===== config.mk =====
export PLATFORM = ihp-sg13g2
export DESIGN_NAME = program_loader
export DESIGN_NICKNAME = d
export VERILOG_FILES = /design/src/rtl/program_loader_pkg.sv /design/src/rtl/byte_packer.sv /design/src/rtl/program_loader.sv
export SDC_FILE = /design/constraint.sdc
export NUM_CORES = 1
export LEC_CHECK = 0
export ABC_AREA = 1
export ABC_CLOCK_PERIOD_IN_PS = 1750
export BUFFER_PORTS_ARGS = -buffer_cell sg13g2_buf_2
export CAP_MARGIN = 30
export CORE_MARGIN = 20
export CORE_UTILIZATION = 57
export DETAILED_ROUTE_END_ITERATION = 10
export PLACE_DENSITY_LB_ADDON = 0.12
export SETUP_SLACK_MARGIN = 0.1
export SLEW_MARGIN = 15
export SYNTH_ARGS = -nofsm -noshare
export SYNTH_HDL_FRONTEND = slang
export SYNTH_HIERARCHICAL = 1
export SYNTH_SLANG_ARGS = --single-unit
export TNS_END_PERCENT = 30

===== constraint.sdc =====
create_clock -name CLOCK_50 -period 1.75 [get_ports CLOCK_50]
set_input_delay 0.2625 -clock CLOCK_50 [delete_from_list [all_inputs] [get_ports CLOCK_50]]
set_output_delay 0.2625 -clock CLOCK_50 [all_outputs]
set_load 0.01 [all_outputs]

===== src/rtl/program_loader_pkg.sv =====
// Shared types and constants for the program loader.
package program_loader_pkg;

  typedef enum logic [2:0] {
    StLen,
    StData,
    StCsum,
    StDone,
    StError
  } state_e;

  // Byte count of the LEN and CSUM fields, and of one instruction word.
  localparam int unsigned FieldBytes = 4;

endpackage


===== src/rtl/byte_packer.sv =====
// Little-endian 8-to-32 assembler; word_valid_o fires combinationally with the 4th byte.
module byte_packer
  import program_loader_pkg::*;
(
  input  logic        clk_i,
  input  logic        clear_i,
  input  logic [7:0]  byte_i,
  input  logic        valid_i,
  output logic [31:0] word_o,
  output logic        word_valid_o
);

  localparam int unsigned CntW = $clog2(FieldBytes);
  localparam logic [CntW-1:0] LastCnt = CntW'(FieldBytes - 1);

  logic [CntW-1:0] cnt_q, cnt_d;
  logic [23:0]     part_q, part_d;

  always_comb begin
    cnt_d        = cnt_q;
    part_d       = part_q;
    word_valid_o = valid_i && (cnt_q == LastCnt);
    word_o       = {byte_i, part_q};
    if (valid_i) begin
      // Counter wraps to zero after the last byte of a word.
      cnt_d  = cnt_q + 1'b1;
      part_d = {byte_i, part_q[23:8]};
    end
  end

  always_ff @(posedge clk_i) begin
    if (clear_i) begin
      cnt_q  <= '0;
      part_q <= '0;
    end else begin
      cnt_q  <= cnt_d;
      part_q <= part_d;
    end
  end

endmodule


===== src/rtl/program_loader.sv =====
// Streams a length-prefixed program image into instruction memory.
// Optional trailing checksum is enabled by defining PROGRAM_LOADER_CHECKSUM_EN.
module program_loader
  import program_loader_pkg::*;
#(
  parameter int unsigned ADDR_W = 8
) (
  input  logic              CLOCK_50,
  input  logic              reset,
  input  logic [7:0]        rx_data,
  input  logic              rx_valid,
  output logic              rx_ready,
  output logic              imem_we,
  output logic [ADDR_W-1:0] imem_addr,
  output logic [31:0]       imem_wdata,
  output logic              core_reset,
  output logic              load_done,
  output logic              load_error
);

  localparam logic [ADDR_W:0] MaxWords = {1'b1, {ADDR_W{1'b0}}};

  state_e state_q, state_d;

  logic              accept;
  logic [31:0]       pk_word;
  logic              pk_valid;
  logic              data_end;

  logic              we_q, we_d;
  logic [ADDR_W-1:0] addr_q, addr_d;
  logic [31:0]       wdata_q, wdata_d;
  logic [ADDR_W:0]   idx_q, idx_d;
  logic [ADDR_W:0]   n_q, n_d;
`ifdef PROGRAM_LOADER_CHECKSUM_EN
  logic [31:0]       csum_q, csum_d;
`endif

  assign accept = rx_valid && rx_ready;

  byte_packer u_byte_packer (
    .clk_i        (CLOCK_50),
    .clear_i      (reset),
    .byte_i       (rx_data),
    .valid_i      (accept),
    .word_o       (pk_word),
    .word_valid_o (pk_valid)
  );

  // Leave DATA only once the final write strobe is on the bus.
  assign data_end = (state_q == StData) && we_q && (idx_q == n_q);

  always_ff @(posedge CLOCK_50) begin
    if (reset) state_q <= StLen;
    else       state_q <= state_d;
  end

  always_comb begin
    state_d = state_q;
    unique case (state_q)
      StLen: begin
        if (pk_valid) begin
          if (pk_word > 32'(MaxWords)) begin
            state_d = StError;
          end else if (pk_word == 32'd0) begin
`ifdef PROGRAM_LOADER_CHECKSUM_EN
            state_d = StCsum;
`else
            state_d = StDone;
`endif
          end else begin
            state_d = StData;
          end
        end
      end
      StData: begin
        if (data_end) begin
`ifdef PROGRAM_LOADER_CHECKSUM_EN
          state_d = StCsum;
`else
          state_d = StDone;
`endif
        end
      end
      StCsum: begin
`ifdef PROGRAM_LOADER_CHECKSUM_EN
        if (pk_valid) state_d = (pk_word == csum_q) ? StDone : StError;
`endif
      end
      default: ;
    endcase
  end

  always_comb begin
    rx_ready   = (state_q == StLen) || (state_q == StData) || (state_q == StCsum);
    core_reset = (state_q != StDone);
    load_done  = (state_q == StDone);
    load_error = (state_q == StError);
  end

  always_comb begin
    we_d    = 1'b0;
    addr_d  = addr_q;
    wdata_d = wdata_q;
    idx_d   = idx_q;
    n_d     = n_q;
`ifdef PROGRAM_LOADER_CHECKSUM_EN
    csum_d  = csum_q;
`endif
    if (state_q == StLen && pk_valid) begin
      n_d = pk_word[ADDR_W:0];
    end
    if (state_q == StData && pk_valid && idx_q != n_q) begin
      we_d    = 1'b1;
      addr_d  = idx_q[ADDR_W-1:0];
      wdata_d = pk_word;
      idx_d   = idx_q + 1'b1;
`ifdef PROGRAM_LOADER_CHECKSUM_EN
      csum_d  = csum_q + pk_word;
`endif
    end
  end

  always_ff @(posedge CLOCK_50) begin
    if (reset) begin
      we_q    <= 1'b0;
      addr_q  <= '0;
      wdata_q <= '0;
      idx_q   <= '0;
      n_q     <= '0;
`ifdef PROGRAM_LOADER_CHECKSUM_EN
      csum_q  <= '0;
`endif
    end else begin
      we_q    <= we_d;
      addr_q  <= addr_d;
      wdata_q <= wdata_d;
      idx_q   <= idx_d;
      n_q     <= n_d;
`ifdef PROGRAM_LOADER_CHECKSUM_EN
      csum_q  <= csum_d;
`endif
    end
  end

  assign imem_we    = we_q;
  assign imem_addr  = addr_q;
  assign imem_wdata = wdata_q;

endmodule


==> impl_metrics.csv, run 1 <==
group,metric,value,unit
detailed_routing,wl,13400,um
critical_path,start_kind,"flip-flop",
global_routing,grt_pass1_vias,3486,
sta,setup_ws,264,ps
critical_path,cp.arrival,1700,ps
clocking,cts_buffers,17,
sta,slew_headroom,90.0,%
logic_synthesis,yosys_warnings,4,
sta,fin_hold_ws,94.0,ps
finish,final_common_cell,"nand2_1",
logic_synthesis,netlist_area,8020,sq um
logic_synthesis,yosys_most_used_dff,"dfrbpq_1",
sta,period_minus_slack,1490,ps
detailed_routing,vias,3304,
clocking,cts_tree,"built",
finish,final_util,69.5,%
critical_path,setup.worst_path.end_class,"flip-flop",
status,status,"finished, violations left",
clocking,numClockSinks,88,
place,dp.final_hpwl,10300,um
clocking,clkTransAtPathRegs,40,ps
global_routing,grtUsageTotal,7.41,%
power_and_ir_drop,total_power,4.20,mW
place,dpl_cell_area,8840,sq um
logic_synthesis,yosys-top-cells-area,"dfrbpq_1 (54%), nand2_1 (9.6%), a21oi_1 (6.3%)",
min_path,hold_path.class,"in -> reg",
status,violations,"max-fanout violations",
finish,num_antenna_cells,0,
place,port_buffers,55,
power_and_ir_drop,p_leak,299,nW
critical_path,crit_fanout,8,
logic_synthesis,avgSynthCellArea,17.0,sq um
sta,finalCritPeriodShare,84.9,%
critical_path,worstPathRequired,1960,ps
logic_synthesis,synth_seq_area_share,53.7,%
job,drv_cap,0,
detailed_routing,drtIter0Drc,199,
finish,final_cells,644,
finish,nets,649,
place,place_ws,81.0,ps
place,dp.cells,616,
finish,drive_gt1_share,21.4,%
sta,drv_slew,0,
detailed_routing,drtAntennaViolNets,0,
finish,final_area,9310,sq um
detailed_routing,dr.pass1.iters,4,
floorplan,ios,56,
logic_synthesis,yosys_register_bits,88,
clocking,root_buffer,"buf_4",
power_and_ir_drop,p_per_area,451,nW/um^2
detailed_routing,wl_metal3,5970,um
sta,drv_fanout,1,
floorplan,start_util,59.9,%
finish,num-fill-cells,650,
logic_synthesis,yosysUniqueCellTypes,29,
floorplan,rows,30,
floorplan,die_area,25200,sq um
detailed_routing,drc,0,
detailed_routing,drt-wirelength-per-cell,20.7,um
global_routing,overflow,0,
place,place_congestion,0.530,
sta,fin_worst_skew,6.86,ps
sta,final.setup.tns,0,ps
finish,area.growth.synth_to_final,16.1,%
clocking,clk_latency,340,ps
clocking,clock_path_buffers,2,
clocking,htree_levels,4,
logic_synthesis,syn_inst,471,
global_routing,grt_max_degree,17,
floorplan,n_tap_cell,0,
floorplan,die_h,159,um
sta,worstMarginPinSlew,250,ps
floorplan,fp.dieW,159,um
power_and_ir_drop,peakVddDrop,7.80,mV
sta,hold_violations,0,
critical_path,worst-setup-path-type,"reg -> reg",
detailed_routing,viasPerCell,5.13,
sta,clock.fmax,673,MHz
logic_synthesis,yosys.area.top_type,"dfrbpq_1",
finish,layout_common_cells,"nand2_1 (106), dfrbpq_1 (88), tiehi (88)",
detailed_routing,wl_metal2,7240,um
floorplan,core,13400,sq um
logic_synthesis,synth.top_cell.area_share,53.7,%
global_routing,antenna_found_initial,0,
global_routing,grt_pass1_wl,21600,um
sta,finalSetupViolations,0,
detailed_routing,wl_metal4,147,um
sta,grt_setup_unrepaired,"yes",
registers in the layout (all words and copies together), names as in the netlist:
register and count:
idx_q 9, imem_addr 8, imem_wdata 32, imem_we 1, n_q 9, state_q 3
u_byte_packer/cnt_q 2, u_byte_packer/part_q 24
kinds of logic (layout without fill, tap and decap cells):
family                 count (synthesis)  in the layout  synth area share (%)
flip-flops                            88             88                  53.7
other                                  2             88                 0.181
XOR/XNOR                              10             10                  1.81
AND/OR/NAND/NOR                      237            237                  26.1
buffers and inverters                 60            147                  9.66
AO/OA/AOI/OAI                         74             74                  8.55
what timing repair did:
action | in CTS | in global routing
hold buffers | 0 | 0
endpoints found under the setup margin | 9 | 54
endpoints found under the hold margin | 0 | 0
gates resized for setup | 1 | 4
setup buffers | 0 | 3
per-layer routing:
layer | vias to the layer above | track usage (%) | part of all wire, %
Metal1 | 1816 | - | -
Metal2 | 1445 | 18.8 | 54
Metal3 | 43 | 11.7 | 45
Metal5 | - | 0 | 0
Metal4 | 0 | 0 | 1.1
worst paths after layout:
kind         slack [ps]  cells after the start             end          start
min reg2reg         310                      2   imem_wdata[7]  imem_wdata[7]
max reg2reg         260                     12    imem_addr[1]     state_q[0]
max                 260                     12    imem_addr[1]     state_q[0]
min                  90                      2  imem_wdata[17]          reset
area by class of cell:
cell class	instances	area (sq um)	share of cell area, %
inverters	26	174	1.87
clock inverters	8	43.5	0.468
multi-input cells	321	2920	31.4
flip-flops and latches	88	4310	46.3
clock buffers	17	392	4.21
tie cells	88	639	6.86
repair buffers	96	827	8.89
power by group:
group          internal, mW  switching, mW  total (mW)
sequential             2.77         0.0348        2.81
clock                 0.703          0.512        1.22
combinational        0.0608          0.114       0.175
total                  3.54          0.661        4.20
synthesized netlist by cell type (3+ instances only):
master,count
nor2b_1,6
nand2_1,106
dfrbpq_1,88
nor3_1,5
buf_8,8
nand3_1,8
nor4_1,3
nand2_2,3
buf_4,4
nor2_2,23
xnor2_1,8
nor3_2,22
buf_16,5
a21oi_1,56
nor2_1,53
buf_1,15
nor2b_2,4
inv_1,23
o21ai_1,15
worst max-delay path, stage by stage (launching register included):
cell and delay, ps:
dfrbpq_1 220, a21oi_1 120, and2_2 170, nand3_1 100, inv_1 50, inv_1 50
nor2_2 80, inv_1 60, a21oi_2 90, buf_2 140, buf_2 140, nand2_1 70
a21oi_1 80
Note: power is estimated with default switching activity, not from simulation.
==> run 2: changes to the inputs <==
--- a/config.mk
+++ b/config.mk
@@ -5,12 +5,12 @@
 export SDC_FILE = /design/constraint.sdc
 export NUM_CORES = 1
 export LEC_CHECK = 0
-export ABC_AREA = 1
-export ABC_CLOCK_PERIOD_IN_PS = 1750
+export ABC_AREA = 0
+export ABC_CLOCK_PERIOD_IN_PS = 1300
 export BUFFER_PORTS_ARGS = -buffer_cell sg13g2_buf_2
 export CAP_MARGIN = 30
 export CORE_MARGIN = 20
-export CORE_UTILIZATION = 57
+export CORE_UTILIZATION = 52
 export DETAILED_ROUTE_END_ITERATION = 10
 export PLACE_DENSITY_LB_ADDON = 0.12
 export SETUP_SLACK_MARGIN = 0.1
==> constraint.sdc (replaced) <==
create_clock -name CLOCK_50 -period 1.3 [get_ports CLOCK_50]
set_input_delay 0.195 -clock CLOCK_50 [delete_from_list [all_inputs] [get_ports CLOCK_50]]
set_output_delay 0.195 -clock CLOCK_50 [all_outputs]
set_load 0.01 [all_outputs]
==> impl_metrics.csv, run 2 <==
group,metric,value,unit
detailed_routing,drt-wirelength-per-cell,23.2,um
finish,drive_gt1_share,24.9,%
finish,final_common_cell,"tiehi",
finish,layout_common_cells,"tiehi (88), dfrbpq_1 (85), buf_2 (70)",
place,port_buffers,55,
logic_synthesis,avgSynthCellArea,18.0,sq um
global_routing,metal3_usage,12.0,%
logic_synthesis,netlist_area,8010,sq um
clocking,root_buffer,"buf_4",
global_routing,top_usage_layer,"Metal2",
detailed_routing,vias,3608,
critical_path,setup.worst_path.end_class,"flip-flop",
critical_path,cp.arrival,1600,ps
place,dpl_cell_area,9170,sq um
logic_synthesis,synth_top_cells_by_count,"dfrbpq_1 (88), a21oi_1 (51), nand2_1 (47), o21ai_1 (39), nand3_1 (36)",
finish,final_util,67.6,%
clocking,htree_levels,4,
global_routing,overflow,0,
sta,fin_worst_skew,6.84,ps
global_routing,antenna_found_initial,0,
sta,drv_fanout,1,
sta,slew_headroom,89.8,%
status,violations,"max-fanout violations, negative setup slack",
power_and_ir_drop,total_power,5.54,mW
clocking,holdBufCountCts,0,
job,drv_cap,0,
clocking,clkTransAtPathRegs,40,ps
floorplan,die_area,26900,sq um
sta,finalSetupViolations,32,
sta,grt_setup_unrepaired,"yes",
logic_synthesis,yosys_register_bits,88,
detailed_routing,dr.pass1.iters,4,
clocking,clk_latency,340,ps
finish,largest_register_ffs,32,
sta,final.setup.tns,-921,ps
clocking,clock_path_buffers,2,
critical_path,crit_fanout,6,
sta,period_minus_slack,1390,ps
logic_synthesis,yosys_most_used_dff,"dfrbpq_1",
floorplan,fp.dieW,164,um
logic_synthesis,yosys-top-cells-area,"dfrbpq_1 (54%), a21oi_1 (5.8%), o21ai_1 (4.4%)",
sta,hold_violations,0,
floorplan,n_tap_cell,0,
finish,num-fill-cells,744,
global_routing,metal4_usage,0.0684,%
detailed_routing,drc,0,
logic_synthesis,syn_inst,444,
place,dp.final_hpwl,11500,um
sta,drv_slew,0,
clocking,numClockSinks,88,
floorplan,rows,32,
critical_path,worst-setup-path-type,"reg -> reg",
logic_synthesis,synth.top_cell.area_share,53.8,%
finish,area.growth.synth_to_final,26.4,%
finish,num_antenna_cells,0,
global_routing,grt_pass1_wl,23600,um
logic_synthesis,synth_most_common_cell,"dfrbpq_1",
status,status,"finished, violations left",
sta,clock.fmax,720,MHz
critical_path,start_kind,"flip-flop",
power_and_ir_drop,peakVddDrop,9.54,mV
detailed_routing,viasPerCell,5.52,
sta,worstMarginPinSlew,255,ps
global_routing,grt_max_degree,17,
detailed_routing,drtAntennaViolNets,0,
global_routing,grt_pass1_vias,3733,
clocking,cts_buffers,17,
critical_path,worstPathRequired,1510,ps
floorplan,core,15000,sq um
global_routing,grt_use_metal2,19.9,%
finish,final_area,10100,sq um
detailed_routing,wl,15200,um
min_path,hold_path.class,"in -> reg",
floorplan,ios,56,
logic_synthesis,yosysUniqueCellTypes,31,
power_and_ir_drop,p_per_area,547,nW/um^2
sta,finalCritPeriodShare,107,%
logic_synthesis,synth_seq_area_share,53.8,%
finish,nets,659,
logic_synthesis,yosys_warnings,4,
floorplan,start_util,53.5,%
power_and_ir_drop,p_leak,362,nW
logic_synthesis,yosys.area.top_type,"dfrbpq_1",
floorplan,die_h,164,um
sta,setup_ws,-89.3,ps
clocking,cts_tree,"built",
detailed_routing,drtIter0Drc,146,
global_routing,grtUsageTotal,7.76,%
place,place_congestion,0.507,
-- run 2: cell count changes after synthesis, sizes merged, moves of 19 or more --
cell    previous run  this run
nand2b             1        24
inv               26         7
nor2              76        14
o21ai             15        39
nand3              8        36
nor3              27         6
nand2            109        47
-- run 2: repair_timing --
action / in CTS / in global routing
pin swaps: 36 / 25
setup buffers: 10 / 3
resized for setup: 36 / 33
endpoints found under the setup margin: 73 / 80
-- run 2: cell type report --
class | instances | area (sq um) | share of cell area [%]
clock inverter | 8 | 43.5 | 0.430
timing repair buffer | 141 | 1540 | 15.3
sequential | 88 | 4320 | 42.6
inverter | 7 | 47.2 | 0.466
tie | 88 | 639 | 6.31
clock buffer | 17 | 392 | 3.87
multi-input combinational | 305 | 3140 | 31.0
-- run 2: logic make-up after synthesis --
logic type      synth area share (%)
buf+inv                         8.02
compound gates                  14.7
xor+xnor                        1.81
other cells                    0.181
mux                             2.72
flops                           53.8
simple gates                    18.7
-- run 2: report_power, final --
group          switching, mW  internal [mW]
sequential            0.0217           3.70
clock                  0.690          0.946
combinational          0.119         0.0661
total                  0.831           4.71
-- run 2: per-layer routing --
| layer | wire (um) | share of wire (%) |
|---|---|---|
| Metal5 | 11 | 0.072 |
| Metal4 | 295 | 1.9 |
| Metal3 | 6160 | 41 |
| Metal2 | 8700 | 57 |
-- run 2: metrics by stage --
stage / hold WS [ps] / std cells / worst slack (ps)
detailed placement: 300 / 616 / -135
finish: 61.1 / 654 / -89.3
global route: 27.7 / 654 / -161
floorplan: 286 / 530 / -239
global placement: 296 / 615 / -119
CTS: 39.6 / 651 / -47.8
-- run 2: worst paths after layout --
path,startpoint,end,slack (ps),depth (start not counted)
setup / recovery,state_q[0],idx_q[8],-90,9
hold / removal,rx_data[4],u_byte_packer/part_q[20],60,3
setup reg to reg,state_q[0],idx_q[8],-90,9
hold reg to reg,imem_wdata[11],imem_wdata[11],310,2
-- run 2: worst max-delay path, stage by stage (launching register included) --
cell and delay [ps]:
dfrbpq_2 190, a21oi_2 80, and2_2 120, and3_1 120
inv_2 40, nor4_2 130, buf_2 170, nand4_1 170
or3_1 180, a21oi_2 80
